**config.mk**
```make
export PLATFORM = asap7
export DESIGN_NAME = alu_seq_unit
export DESIGN_NICKNAME = d
export VERILOG_FILES = /design/src/rtl/alu_seq_unit.sv
export SDC_FILE = /design/constraint.sdc
export NUM_CORES = 1
export LEC_CHECK = 0
export BUFFER_PORTS_ARGS = -buffer_cell BUFx2_ASAP7_75t_R
export CORE_MARGIN = 1
export CORE_UTILIZATION = 45
export CORNER = WC
export CTS_CLUSTER_DIAMETER = 40
export DETAILED_ROUTE_END_ITERATION = 10
export GPL_ROUTABILITY_DRIVEN = 0
export SYNTH_ARGS = -nofsm -noshare
export SYNTH_HDL_FRONTEND = slang
export SYNTH_SLANG_ARGS = --single-unit
```
**constraint.sdc**
```tcl
# times in ps, capacitances in fF
create_clock -name Clk -period 1020 [get_ports Clk]
set_input_delay 204 -clock Clk [delete_from_list [all_inputs] [get_ports Clk]]
set_output_delay 204 -clock Clk [all_outputs]
set_load 2 [all_outputs]
```
**src/rtl/alu_seq_unit.sv**
```systemverilog
// Registered ALU execution unit with start/busy/done handshake.
// Single-cycle logic/arithmetic ops plus iterative SHL, SHR and shift-add MUL.
module alu_seq_unit #(
    parameter int DataWidth = 16,
    parameter int ShiftBits = 4
) (
    input  logic                 Clk,
    input  logic                 Reset,
    input  logic                 Start,
    input  logic [3:0]           FuncOp,
    input  logic [DataWidth-1:0] A,
    input  logic [DataWidth-1:0] B,
    input  logic                 FlagClr,
    output logic                 Busy,
    output logic                 Done,
    output logic [DataWidth-1:0] Y,
    output logic [3:0]           OFlags
);

    localparam logic [1:0] ST_IDLE = 2'd0;
    localparam logic [1:0] ST_EXEC = 2'd1;
    localparam logic [1:0] ST_DONE = 2'd2;

    localparam logic [3:0] OP_ADD = 4'd0;
    localparam logic [3:0] OP_SUB = 4'd1;
    localparam logic [3:0] OP_AND = 4'd2;
    localparam logic [3:0] OP_OR  = 4'd3;
    localparam logic [3:0] OP_XOR = 4'd4;
    localparam logic [3:0] OP_NOT = 4'd5;
    localparam logic [3:0] OP_SHL = 4'd6;
    localparam logic [3:0] OP_SHR = 4'd7;
    localparam logic [3:0] OP_MUL = 4'd8;
    localparam logic [3:0] OP_CMP = 4'd9;

    localparam int            CntW     = ShiftBits + 1;
    localparam logic [CntW-1:0] MulSteps = CntW'(DataWidth);
    localparam logic [CntW-1:0] CntOne   = CntW'(1);

    // Flag word layout: {V, N, C, Z}
    function automatic logic [3:0] make_flags(input logic [DataWidth-1:0] r,
                                              input logic c, input logic v);
        return {v, r[DataWidth-1], c, (r == '0)};
    endfunction

    function automatic logic add_ovf(input logic signed [DataWidth-1:0] a,
                                     input logic signed [DataWidth-1:0] b,
                                     input logic signed [DataWidth-1:0] r);
        return (a[DataWidth-1] == b[DataWidth-1]) && (r[DataWidth-1] != a[DataWidth-1]);
    endfunction

    function automatic logic sub_ovf(input logic signed [DataWidth-1:0] a,
                                     input logic signed [DataWidth-1:0] b,
                                     input logic signed [DataWidth-1:0] r);
        return (a[DataWidth-1] != b[DataWidth-1]) && (r[DataWidth-1] != a[DataWidth-1]);
    endfunction

    logic [1:0]           state_q;
    logic [3:0]           op_q;
    logic [DataWidth-1:0] acc_q;
    logic [DataWidth-1:0] hi_q;
    logic [DataWidth-1:0] mcand_q;
    logic [CntW-1:0]      cnt_q;

    logic [ShiftBits-1:0] shamt;
    logic                 go_exec;
    logic [DataWidth:0]   sum_w;
    logic [DataWidth:0]   dif_w;
    logic [DataWidth:0]   msum;

    assign shamt   = B[ShiftBits-1:0];
    assign go_exec = (((FuncOp == OP_SHL) || (FuncOp == OP_SHR)) && (shamt != '0))
                     || (FuncOp == OP_MUL);
    assign sum_w   = {1'b0, A} + {1'b0, B};
    assign dif_w   = {1'b0, A} - {1'b0, B};
    assign msum    = {1'b0, hi_q} + (acc_q[0] ? {1'b0, mcand_q} : '0);

    logic [DataWidth-1:0] one_y;
    logic [3:0]           one_f;
    logic                 one_wr_y;

    always_comb begin
        one_y    = '0;
        one_f    = 4'b0001;
        one_wr_y = 1'b1;
        case (FuncOp)
            OP_ADD: begin
                one_y = sum_w[DataWidth-1:0];
                one_f = make_flags(one_y, sum_w[DataWidth], add_ovf(A, B, one_y));
            end
            OP_SUB: begin
                one_y = dif_w[DataWidth-1:0];
                one_f = make_flags(one_y, dif_w[DataWidth], sub_ovf(A, B, one_y));
            end
            OP_AND: begin one_y = A & B; one_f = make_flags(one_y, 1'b0, 1'b0); end
            OP_OR:  begin one_y = A | B; one_f = make_flags(one_y, 1'b0, 1'b0); end
            OP_XOR: begin one_y = A ^ B; one_f = make_flags(one_y, 1'b0, 1'b0); end
            OP_NOT: begin one_y = ~A;    one_f = make_flags(one_y, 1'b0, 1'b0); end
            // Zero-length shifts complete immediately with the operand unchanged
            OP_SHL, OP_SHR: begin one_y = A; one_f = make_flags(A, 1'b0, 1'b0); end
            OP_MUL: one_wr_y = 1'b0;
            OP_CMP: begin
                one_wr_y = 1'b0;
                one_f    = make_flags(dif_w[DataWidth-1:0], dif_w[DataWidth],
                                      sub_ovf(A, B, dif_w[DataWidth-1:0]));
            end
            default: begin one_y = '0; one_f = 4'b0001; end
        endcase
    end

    logic [DataWidth-1:0] step_acc;
    logic [DataWidth-1:0] step_hi;
    logic                 step_c;

    // MUL keeps {hi_q, acc_q} as the running product with the multiplier in acc_q
    always_comb begin
        step_acc = acc_q;
        step_hi  = hi_q;
        step_c   = 1'b0;
        case (op_q)
            OP_SHL: begin step_acc = {acc_q[DataWidth-2:0], 1'b0}; step_c = acc_q[DataWidth-1]; end
            OP_SHR: begin step_acc = {1'b0, acc_q[DataWidth-1:1]}; step_c = acc_q[0]; end
            default: begin
                step_hi  = msum[DataWidth:1];
                step_acc = {msum[0], acc_q[DataWidth-1:1]};
                step_c   = |step_hi;
            end
        endcase
    end

    always_ff @(posedge Clk) begin
        if ((state_q == ST_IDLE) && Start) begin
            op_q    <= FuncOp;
            mcand_q <= A;
            hi_q    <= '0;
            if (FuncOp == OP_MUL) begin
                acc_q <= B;
                cnt_q <= MulSteps;
            end else begin
                acc_q <= A;
                cnt_q <= {1'b0, shamt};
            end
        end else if (state_q == ST_EXEC) begin
            acc_q <= step_acc;
            hi_q  <= step_hi;
            cnt_q <= cnt_q - CntOne;
        end
    end

    // Later assignments to OFlags take precedence over FlagClr
    always_ff @(posedge Clk) begin
        if (Reset) begin
            state_q <= ST_IDLE;
            Y       <= '0;
            OFlags  <= '0;
        end else begin
            if (FlagClr) OFlags <= '0;
            case (state_q)
                ST_IDLE: begin
                    if (Start) begin
                        if (go_exec) begin
                            state_q <= ST_EXEC;
                        end else begin
                            state_q <= ST_DONE;
                            if (one_wr_y) Y <= one_y;
                            OFlags <= one_f;
                        end
                    end
                end
                ST_EXEC: begin
                    if (cnt_q == CntOne) begin
                        state_q <= ST_DONE;
                        Y       <= step_acc;
                        OFlags  <= make_flags(step_acc, step_c, 1'b0);
                    end
                end
                ST_DONE: state_q <= ST_IDLE;
                default: state_q <= ST_IDLE;
            endcase
        end
    end

    assign Busy = (state_q != ST_IDLE);
    assign Done = (state_q == ST_DONE);

endmodule
```
; ---- Yosys cells after proc, flatten, opt, wreduce, memory -nomap -nowiden
; Cells that the tools add are included.
[word_totals]
mem_bits_rw = 0
latch_bits = 0
elab_cells = 92
mem_count = 0
output_inout_bits = 22
regBits = 79
mem_bits_ro = 0
[op_classes]
n_shift = 0
eq_ne = 22
bitwise = 5
order_cmp = 0
addsub = 4
n_reduce_logical = 28
mux = 25
n_div = 0
multipliers = 0
[op_table]
columns = op, n
row1 = 16-bit zero test, 8
row2 = 16-bit 2-to-1 mux, 8
row3 = 16-bit one-hot mux with 7 select lines, 1
row4 = 16-bit one-hot mux with 2 select lines, 2
row5 = 16-bit by 16-bit adder with 17-bit output, 2
row6 = 4-bit one-hot mux with 7 select lines, 1
row7 = 4-bit by 3-bit equality test with 1-bit output (second input constant), 6
row8 = 16-bit by 16-bit subtractor with 17-bit output, 1
row9 = 16-bit AND, 1
row10 = 4-bit 2-to-1 mux, 4
row11 = 16-bit inverter, 1
row12 = 16-bit OR, 1
row13 = 16-bit OR reduction, 1
row14 = 16-bit bitwise XOR, 1
row15 = 5-bit 2-to-1 mux, 3
row16 = 4-bit by 2-bit equality test with 1-bit output (second input constant), 2
row17 = 4-bit equality test (second input constant), 2
row18 = 4-bit one-hot mux with 2 select lines, 1
row19 = 2-bit OR reduction, 4
row20 = 2-bit 2-to-1 mux, 3
row21 = 2-bit inequality test (second input constant), 3
row22 = 2-bit nonzero test, 3
row23 = 5-bit by 1-bit equality test with 1-bit output (second input constant), 1
row24 = 5-bit AND reduction, 1
row25 = other kinds (16), 23

; ---- Longest topological paths before layout
; Gate-level depths: netlist (run 1).
[depth]
depth_word = 7
mapped_depth = 17
mapped_depth_nobuf = 15

; ---- Least setup slack after synthesis (run 1)
; OpenSTA, ideal clock, no wires.
[synth_path]
path_kind = input to register
startpoint = in A[0]
endpoint = reg OFlags[0]
setup_time_ps = 30.0
n_path_buf = 1
required_ps = 990.0
setup_slack_ps = 57.4
cell_stages = 16
arrival_time_ps = 932.6
cell_sequence = BUFx2 INVx1 AND2x2 FAx1 INVx1 FAx1 NOR2x1 AO221x1 NAND2x1 XNOR2x2 OR5x1 OR4x1 OR5x1 OR5x1 AND3x1 OAI21x1
[synth_via]
elab_chain_cells = 6
elab_cells_between_ends = 17
classes_between = add/sub: 2 / mux: 4 / bitwise: 4 / reduce/logical: 7
[synth_lines]
columns = item, line_no
row1 = from (decl), 11  ; input logic [DataWidth-1:0] A,
row2 = "16-bit by 16-bit adder with 17-bit output, or another cell as far along", 73  ; assign sum_w = {1'b0, A} + {1'b0, B};
row3 = 16-bit zero test, 42  ; return {v, r[DataWidth-1], c, (r == '0)};
row4 = 4-bit one-hot mux with 7 select lines (*), 85  ; case (FuncOp)
row5 = 4-bit 2-to-1 mux (*), 160  ; if (go_exec) begin
row6 = 4-bit 2-to-1 mux (*), 159  ; if (Start) begin
row7 = 4-bit one-hot mux with 2 select lines (*), 157  ; case (state_q)
row8 = to (signal assigned), 165  ; OFlags <= one_f;
row9 = to (signal assigned), 173  ; OFlags <= make_flags(step_acc, step_c, 1'b0);
row10 = to (decl), 17  ; output logic [3:0] OFlags
; Mark *: on every way between the ends. The rest lies on a longest branch, timed or not.
; A chain may end at the register's enable or synchronous reset.

; ---- Final worst setup path (run 1)
; Same ends and word-level chain as after synthesis.

==> results.tsv, run 1 <==
metric	value	unit
cts_setup_buffers	0	
mostFrequentLayoutCell	AO21x1	
die-area	342.5	sq um
drc_errors	0	
final_nets	1092	
rsz0062_at_grt	no	
slew_headroom	22.81	%
core	266.8	sq um
vias	9940	
die_h	18.51	um
start_kind	input pin	
grt_max_degree	66	
hold_start	Y[4]	
worstPathArrival	948	ps
maxCapViolations	0	
whs	85.23	ps
syn_nets	1121	
finalPower	0.2758	mW
synth_compound_area_share	31.50	%
tritoncts	done	
hold_viol	0	
setup_violations	0	
m4WireLength	335	um
synth_ff_type	DFFHQNx1	
max_freq	1142	MHz
worst-setup-path-type	in2reg	
cts_root_buf	BUFx4	
routed-wl-m3	1422	um
grt_pass1_wl	4764	um
cts_htree_levels	3	
initialDrtViolationCount	331	
cts_made_buffers	9	
drive_gt1_share	38.24	%
wl	3159	um
cts_buffer_depth	2	
crit_end	OFlags[0]	
synth.cell_area	122.6	sq um
p_per_area	2218	nW/um^2
vdd_drop_max	1.416	mV
ios	62	
die_w	18.51	um
clk_pin_slew	36	ps
clk_latency	97	ps
fin_worst_skew	7.257	ps
final_cell_mix	110 x AO21x1, 104 x INVx1, 78 x DFFHQNx1	
antenna_left	0	
layout_min_cycle_time	875.7	ps
tightest_slew	247.0	ps
slew_violations	0	
reg2reg_to	OFlags[1]	
hpwl	2360	um
synthDominantCellAreaShare	18.79	%
row_count	60	
fin_tns_setup	0	ps
synth_top_area_cell	DFFHQNx1	
synth_area_leaders	DFFHQNx1 19%, AO21x1 7.8%, BUFx2 5.5%	
status	finished clean	
ys_seq_area_share	18.79	%
endpoint_kind	flop	
r2r_setup_slack	304	ps
yosys.area_share.adder	4.138	%
ys_types	45	
synth_async_sr_flop_share	0	%
ctsHoldBuffers	0	
crit_path_max_fanout	4	
numPortBuffers	61	
holdCritPathClass	reg2reg	
cts_resized	0	
fin_crit_sh	85.86	%
synthToLayoutAreaGrowth	1.415	%
initial_core_util	45.95	%
drt-pass1-iter-count	4	
final_core_util	46.60	%
synthSimpleGateAreaFrac	25.39	%
numClockSinks	79	
synth_comb_area_leader	compound AO/OA/AOI/OAI gates	
wl_m2	1350	um
synth_xor_area_share	9.609	%
grt_pass1_vias	8699	
diodes	0	
p_leak	1407	nW
yosys_warnings	1	
required	1092	ps
syn-mean-instance-area	0.1137	sq um
drt-wirelength-per-cell	2.691	um
grt_usage	10.89	%
syn_inst	1078	
routed_via_density	8.467	
overflow	0	
synth-seq-cells	79	
r2r_cells	11	
crit_path_start	A[0]	
reg2reg_from	acc_q[0]	
==> kinds of logic after synthesis <==
logic type,after synthesis
simple gates,341
compound gates,334
buf+inv,214
flops,79
xor+xnor,73
fa+ha+maj,37
==> stage by stage <==
stage	std cells	worst slack (ps)	cell area (sq um)
after global placement	1158	51.42	122.9
after detailed placement	1158	39.90	122.9
after CTS	1174	143.8	124.3
final	1174	144.3	124.3
after global routing	1174	116.0	124.3
after floorplan	1078	57.38	122.6
==> synthesized netlist by cell type (16+ instances only) <==
| library cell | count |
|---|---|
| AO21x1 | 110 |
| INVx1 | 104 |
| BUFx2 | 93 |
| DFFHQNx1 | 79 |
| NAND2x1 | 61 |
| NOR2x1 | 61 |
| AND2x2 | 56 |
| AND3x1 | 52 |
| OA211x2 | 52 |
| OA21x2 | 49 |
| XNOR2x2 | 41 |
| AO221x1 | 36 |
| MAJx2 | 34 |
| OR3x1 | 28 |
| XOR2x2 | 27 |
| OR2x2 | 26 |
| OR4x1 | 22 |
| OAI21x1 | 16 |
==> per-layer routing <==
layer,vias to the layer above,part of all wire (%),GRT usage (%)
M7,-,0,0
M6,0,0,0
M5,0,1.6,1.784
M4,44,11,3.160
M3,591,45,20.15
M2,5550,43,28.16
M1,3755,-,-
==> cell type report <==
class	count	area, sq um
well taps	120	3.499
multi-input cells	785	86.61
fillers	1474	142.5
clock buffers	13	1.254
clock inverters	3	0.2187
flip-flops and latches	79	23.05
inverters	104	4.549
repair buffers	70	5.161
==> worst max-delay path, stage by stage <==
cell and delay [ps]:
BUFx2 22, INVx1 22, AND2x2 38, FAx1 45, INVx1 34, FAx1 69, NOR2x1 31, AO221x1 60
NAND2x1 30, XNOR2x2 61, OR5x1 69, OR4x1 60, OR5x1 79, OR5x1 74, AND3x1 30, OAI21x1 18
==> power breakdown <==
group	internal, mW	total (mW)	switching (mW)
Clock	0.0170	0.0430	0.0260
Sequential	0.0894	0.103	0.0133
Combinational	0.0641	0.130	0.0646
Total	0.171	0.276	0.104
==> state kept, by name (all words and copies together) (netlist names) <==
signal,flops
Y,16
acc_q,16
hi_q,16
mcand_q,16
cnt_q,5
OFlags,4
op_q,4
state_q,2
==> worst min path at each step <==
stage           end  slack, ps  cells after the start
3_5_place_dp   Y[2]         86                      1
5_1_grt        Y[4]         89                      1
2_1_floorplan  Y[2]         82                      1
6_report       Y[4]         85                      1
4_1_cts        Y[4]         87                      1
3_3_place_gp   Y[2]         86                      1
(Power assumes the default switching activity.)
==> run 2: changes to the inputs <==
- CELL_PAD_IN_SITES_DETAIL_PLACEMENT: unset -> 0
- CELL_PAD_IN_SITES_GLOBAL_PLACEMENT: unset -> 2
- CORE_UTILIZATION: 45 -> 40
- PLACE_DENSITY_LB_ADDON: unset -> 0.1
==> run 2 against run 1 <==
Net effect: clock-buffer cell count up 1; power up 6.4%; register-to-register slack worse by 34 ps; worst setup slack worse by 6.1 ps; die area up 11%; clock power up 38%; maximum frequency down 0.69%; core utilization down 5.0 points; critical endpoint unchanged; largest power group unchanged; highest routed layer unchanged.
==> results.tsv, run 2 (synthesis results as in run 1) <==
metric	value	unit	change
status	finished clean		
rsz0062_at_grt	no		
min_path_cells	1		unchanged
hold_start	Y[4]		
cts_resized	0		unchanged
wl	3446	um	+9.1%
hold_viol	0		unchanged
cts_setup_buffers	0		unchanged
die-area	380.5	sq um	+11%
clk_pin_slew	43	ps	+7 ps
routed_via_density	8.451		-0.19%
numClockSinks	79		unchanged
synthToLayoutAreaGrowth	2.378	%	
ctsHoldBuffers	0		unchanged
grt_pass1_wl	5106	um	+7.2%
intPower	0.1850	mW	+8.5%
core	301.4	sq um	+13%
worst-setup-path-type	in2reg		
max_freq	1134	MHz	-0.69%
finalPower	0.2935	mW	+6.4%
grt_pass1_vias	8727		+0.32%
layout_min_cycle_time	881.8	ps	+6.094 ps
grtUsagem3	19.94	%	-0.21 points
slew_violations	0		unchanged
grt_max_degree	52		-21%
start_kind	input pin		
maxCapViolations	0		unchanged
fin_tns_setup	0	ps	unchanged
r2r_setup_slack	270	ps	-34 ps
worstHoldEndpoint	Y[4]		
placed_cell_area	123.3	sq um	+0.33%
final_area	125.5	sq um	+0.95%
p_leak	1428	nW	+1.5%
vdd_drop_max	0.7717	mV	-46%
ios	62		unchanged
seq_power_share	35.9	%	-1.4 points
die_h	19.51	um	+5.4%
reg2reg_to	OFlags[1]		
fin_crit_sh	86.45	%	+0.60 points
grtUsagem2	28.00	%	-0.16 points
hpwl	2598	um	+10%
tritoncts	done		
cts_root_buf	BUFx4		
setup_violations	0		unchanged
row_count	64		+6.7%
initialDrtViolationCount	329		-0.60%
drc_errors	0		unchanged
diodes	0		unchanged
p_comb_share	43.9	%	-3.2 points
endpoint_kind	flop		
r2r_cells	11		unchanged
tightest_slew	246.3	ps	-0.7442 ps
vias	10010		+0.74%
drive_gt1_share	38.41	%	+0.18 points
top_usage_layer	M2		
whs	87.45	ps	+2.218 ps
worstPathArrival	953	ps	+4 ps
crit_path_max_fanout	4		unchanged
mostFrequentLayoutCell	AO21x1		
power.clock.fraction	20.3	%	+4.7 points
power.net_switching	0.1070	mW	+3.1%
p_per_area	2338	nW/um^2	+5.4%
grtUsagem4	2.777	%	-0.38 points
slew_headroom	23.05	%	+0.23 points
antenna_left	0		unchanged
grt_usage	10.72	%	-0.17 points
cts_htree_levels	3		unchanged
final_cell_mix	110 x AO21x1, 104 x INVx1, 78 x DFFHQNx1		
cts_buffer_depth	2		unchanged
clk_latency	97	ps	about the same
swShare	36.47	%	-1.2 points
overflow	0		unchanged
cts_made_buffers	9		unchanged
required	1091	ps	-2 ps
drt-wirelength-per-cell	2.908	um	+8.1%
drt-pass1-iter-count	4		unchanged
final_nets	1095		+0.27%
fin_worst_skew	7.625	ps	+0.3678 ps
holdCritPathClass	reg2reg		
die_w	19.51	um	+5.4%
initial_core_util	40.68	%	-5.3 points
reg2reg_from	acc_q[0]		
numPortBuffers	61		unchanged
[run 2: area by class of cell]
cell class / instances / area, sq um
Clock buffer: 14 / 2.056
Clock inverter: 2 / 0.1895
Fill cell: 1739 / 175.9
Inverter: 104 / 4.549
Multi-Input combinational cell: 785 / 86.61
Sequential cell: 79 / 23.05
Tap cell: 128 / 3.732
Timing Repair Buffer: 73 / 5.336
[run 2: layer usage]
layer  wire [um]  share of wire [%]  vias up
M1             -                  -     3766
M2          1558                 45     5672
M3          1551                 45      543
M4           297                8.6       33
M5            37                1.1        0
M6             0                  0        0
M7             0                  0        -
[run 2: worst max-delay path by stage]
stage,slack [ps],endpoint,startpoint
4_1_cts,142,OFlags[0],A[0]
2_1_floorplan,57,OFlags[0],A[0]
3_5_place_dp,38,OFlags[0],A[0]
3_3_place_gp,49,OFlags[0],A[0]
6_report,138,OFlags[0],A[0]
5_1_grt,121,OFlags[0],A[0]
[run 2: power groups by stage]
stage / clock network, mW / registers (mW) / logic [mW]
after floorplan: 0 / 0.101 / 0.119
after global placement: 0 / 0.108 / 0.128
after detailed placement: 0 / 0.108 / 0.128
after CTS: 0.0601 / 0.105 / 0.129
after global routing: 0.0623 / 0.106 / 0.135
final: 0.0595 / 0.105 / 0.129
[run 2: stage by stage]
step | std cells | worst slack [ps] | util (%)
CTS | 1185 | 141.9 | 41.65
floorplan | 1078 | 57.38 | -
detailed placement | 1169 | 37.68 | 40.90
finish | 1185 | 138.2 | 41.65
global placement | 1169 | 48.66 | 40.90
global route | 1185 | 121.0 | 41.65
[run 2: worst max-delay path: stages]
cell,delay (ps)
BUFx2,22
INVx1,22
AND2x2,38
FAx1,45
INVx1,33
FAx1,68
NOR2x1,32
AO221x1,60
NAND2x1,30
XNOR2x2,62
OR5x1,69
OR4x1,59
OR5x1,82
OR5x1,75
AND3x1,31
OAI21x1,18
==> run 3: changes to the inputs <==
- clock period: 1020 -> 830 ps (I/O delays scaled with it)
==> run 3 against run 2 <==
Net effect: first-iteration DRC count is 12% higher; global-route usage shrank 0.20 points; clock skew shrank 0.34 ps; die area unchanged; core utilization is 0.76 points higher; sequential share of layout area fell by 0.33 points; cell area rose by 1.8%; combinational power increased by 26%; register-to-register slack lost 120 ps; worst setup slack worse by 100 ps; final cell count is 2.2% higher; hold slack improved by 0.11 ps; critical path type unchanged; critical endpoint unchanged; highest routed layer is now M7.
==> results.tsv, run 3 (synthesis results as in run 1) <==
metric	value	unit	change
status	finished clean		
whs	87.56	ps	+0.1072 ps
numPortBuffers	61		unchanged
ios	62		unchanged
crit_path_start	A[0]		
crit_end	OFlags[0]		
vdd_drop_max	1.284	mV	+66%
mostFrequentLayoutCell	AO21x1		
regArea	23.05	sq um	unchanged
die_h	19.51	um	unchanged
fin_tns_setup	0	ps	unchanged
drive_gt1_share	40.07	%	+1.7 points
crit_path_max_fanout	3		-1
rsz0062_at_grt	no		
r2r_cells	11		unchanged
p_per_area	2861	nW/um^2	+22%
seq_power_share	34.8	%	-1.1 points
endpoint_kind	flop		
routed_via_density	8.245		-2.4%
m4WireLength	224	um	-25%
die_w	19.51	um	unchanged
hold_viol	0		unchanged
cts_buffer_depth	2		unchanged
drt-wirelength-per-cell	2.796	um	-3.9%
cts_resized	0		unchanged
core	301.4	sq um	unchanged
reg2reg_from	acc_q[0]		
die-area	380.5	sq um	unchanged
start_kind	input pin		
p_comb_share	44.2	%	+0.3 points
ctsHoldBuffers	0		unchanged
p_leak	1464	nW	+2.5%
worst-setup-path-type	in2reg		
slew_headroom	20.76	%	-2.3 points
initialDrtViolationCount	367		+12%
intPower	0.2336	mW	+26%
place_ws	-69.17	ps	-106.9 ps
power.net_switching	0.1306	mW	+22%
multi_input_area	86.66	sq um	about the same
power.clock.fraction	21.0	%	+0.7 points
hpwl	2614	um	+0.61%
finalWorstSetupSlack	34.28	ps	-103.9 ps
r2r_setup_slack	149	ps	-121 ps
holdCritPathClass	reg2reg		
max_freq	1257	MHz	
initial_core_util	40.68	%	unchanged
grt_pass1_wl	5049	um	-1.1%
diodes	0		unchanged
wl	3386	um	-1.7%
fin_worst_skew	7.289	ps	-0.3361 ps
worstPathArrival	868	ps	-85 ps
grt_usage	10.52	%	-0.20 points
clk_latency	95	ps	about the same
clk_pin_slew	38	ps	-5 ps
layout_min_cycle_time	795.7	ps	
drt-pass1-iter-count	4		unchanged
tightest_slew	253.6	ps	+7.321 ps
cts_root_buf	BUFx4		
swShare	35.72	%	-0.75 points
grt_pass1_vias	8705		-0.25%
overflow	0		unchanged
top_layer_used	M7		
grt_max_degree	66		+27%
tritoncts	done		
cts_made_buffers	9		unchanged
setup_violations	0		unchanged
reg2reg_to	OFlags[1]		
drc_errors	0		unchanged
fin_crit_sh	95.87	%	
vias	9985		-0.29%
final_nets	1121		+2.4%
required	902	ps	-189 ps
row_count	64		unchanged
wl_m2	1601	um	+2.8%
synthToLayoutAreaGrowth	4.245	%	
numClockSinks	79		unchanged
routed-wl-m3	1500	um	-3.3%
cts_setup_buffers	0		unchanged
maxCapViolations	0		unchanged
antenna_left	0		unchanged
cts_htree_levels	3		unchanged
fill_cells	1686		-3.0%
slew_violations	0		unchanged
final_cell_mix	110 x AO21x1, 102 x INVx1, 98 x BUFx2		
run 3: critical path: stages:
cell	delay, ps
BUFx2	30
INVx5	12
AND2x4	29
FAx1	40
INVx1	33
FAx1	64
NOR2x1	35
AO221x1	58
NAND2x1	31
XNOR2x2	60
OR5x1	72
OR4x1	55
OR5x1	67
OR5x1	67
AND3x1	29
OAI21x1	17
run 3: area by class of cell:
| cell class | instances | share of cell area, % |
|---|---|---|
| Clock buffer | 15 | 1.802 |
| Clock inverter | 1 | 0.09126 |
| Inverter | 104 | 3.628 |
| Multi-Input combinational cell | 785 | 67.81 |
| Sequential cell | 79 | 18.04 |
| Tap cell | 128 | 2.920 |
| Timing Repair Buffer | 99 | 5.715 |
run 3: worst min path at each step:
| stage | start | to | slack, ps | cells past startpoint |
|---|---|---|---|---|
| 3_5_place_dp | Y[2] | Y[2] | 87 | 1 |
| 2_1_floorplan | Y[2] | Y[2] | 82 | 1 |
| 6_report | Y[2] | Y[2] | 88 | 1 |
| 5_1_grt | Y[2] | Y[2] | 91 | 1 |
| 3_3_place_gp | Y[2] | Y[2] | 86 | 1 |
| 4_1_cts | Y[2] | Y[2] | 87 | 1 |
run 3: layer usage:
| metal | vias to the layer above | global-route usage [%] |
|---|---|---|
| M1 | 3816 | - |
| M2 | 5640 | 28.08 |
| M3 | 472 | 19.24 |
| M4 | 53 | 2.104 |
| M5 | 2 | 1.589 |
| M6 | 2 | 0.01652 |
| M7 | - | 0.2059 |
run 3: power groups by stage:
stage	Clock, mW	Combinational (mW)	Sequential, mW
2_1_floorplan	0	0.146	0.124
3_3_place_gp	0	0.161	0.131
3_5_place_dp	0	0.161	0.131
4_1_cts	0.0777	0.161	0.127
5_1_grt	0.0799	0.169	0.129
6_report	0.0768	0.162	0.127
run 3: through the flow:
| stage | utilization (%) | cells | cell area, sq um | total power [mW] |
|---|---|---|---|---|
| global placement | 41.60 | 1195 | 125.4 | 0.2923 |
| CTS | 42.41 | 1211 | 127.8 | 0.3666 |
| floorplan | - | 1078 | 123.0 | 0.2705 |
| detailed placement | 41.60 | 1195 | 125.4 | 0.2920 |
| global route | 42.41 | 1211 | 127.8 | 0.3781 |
| finish | 42.41 | 1211 | 127.8 | 0.3657 |
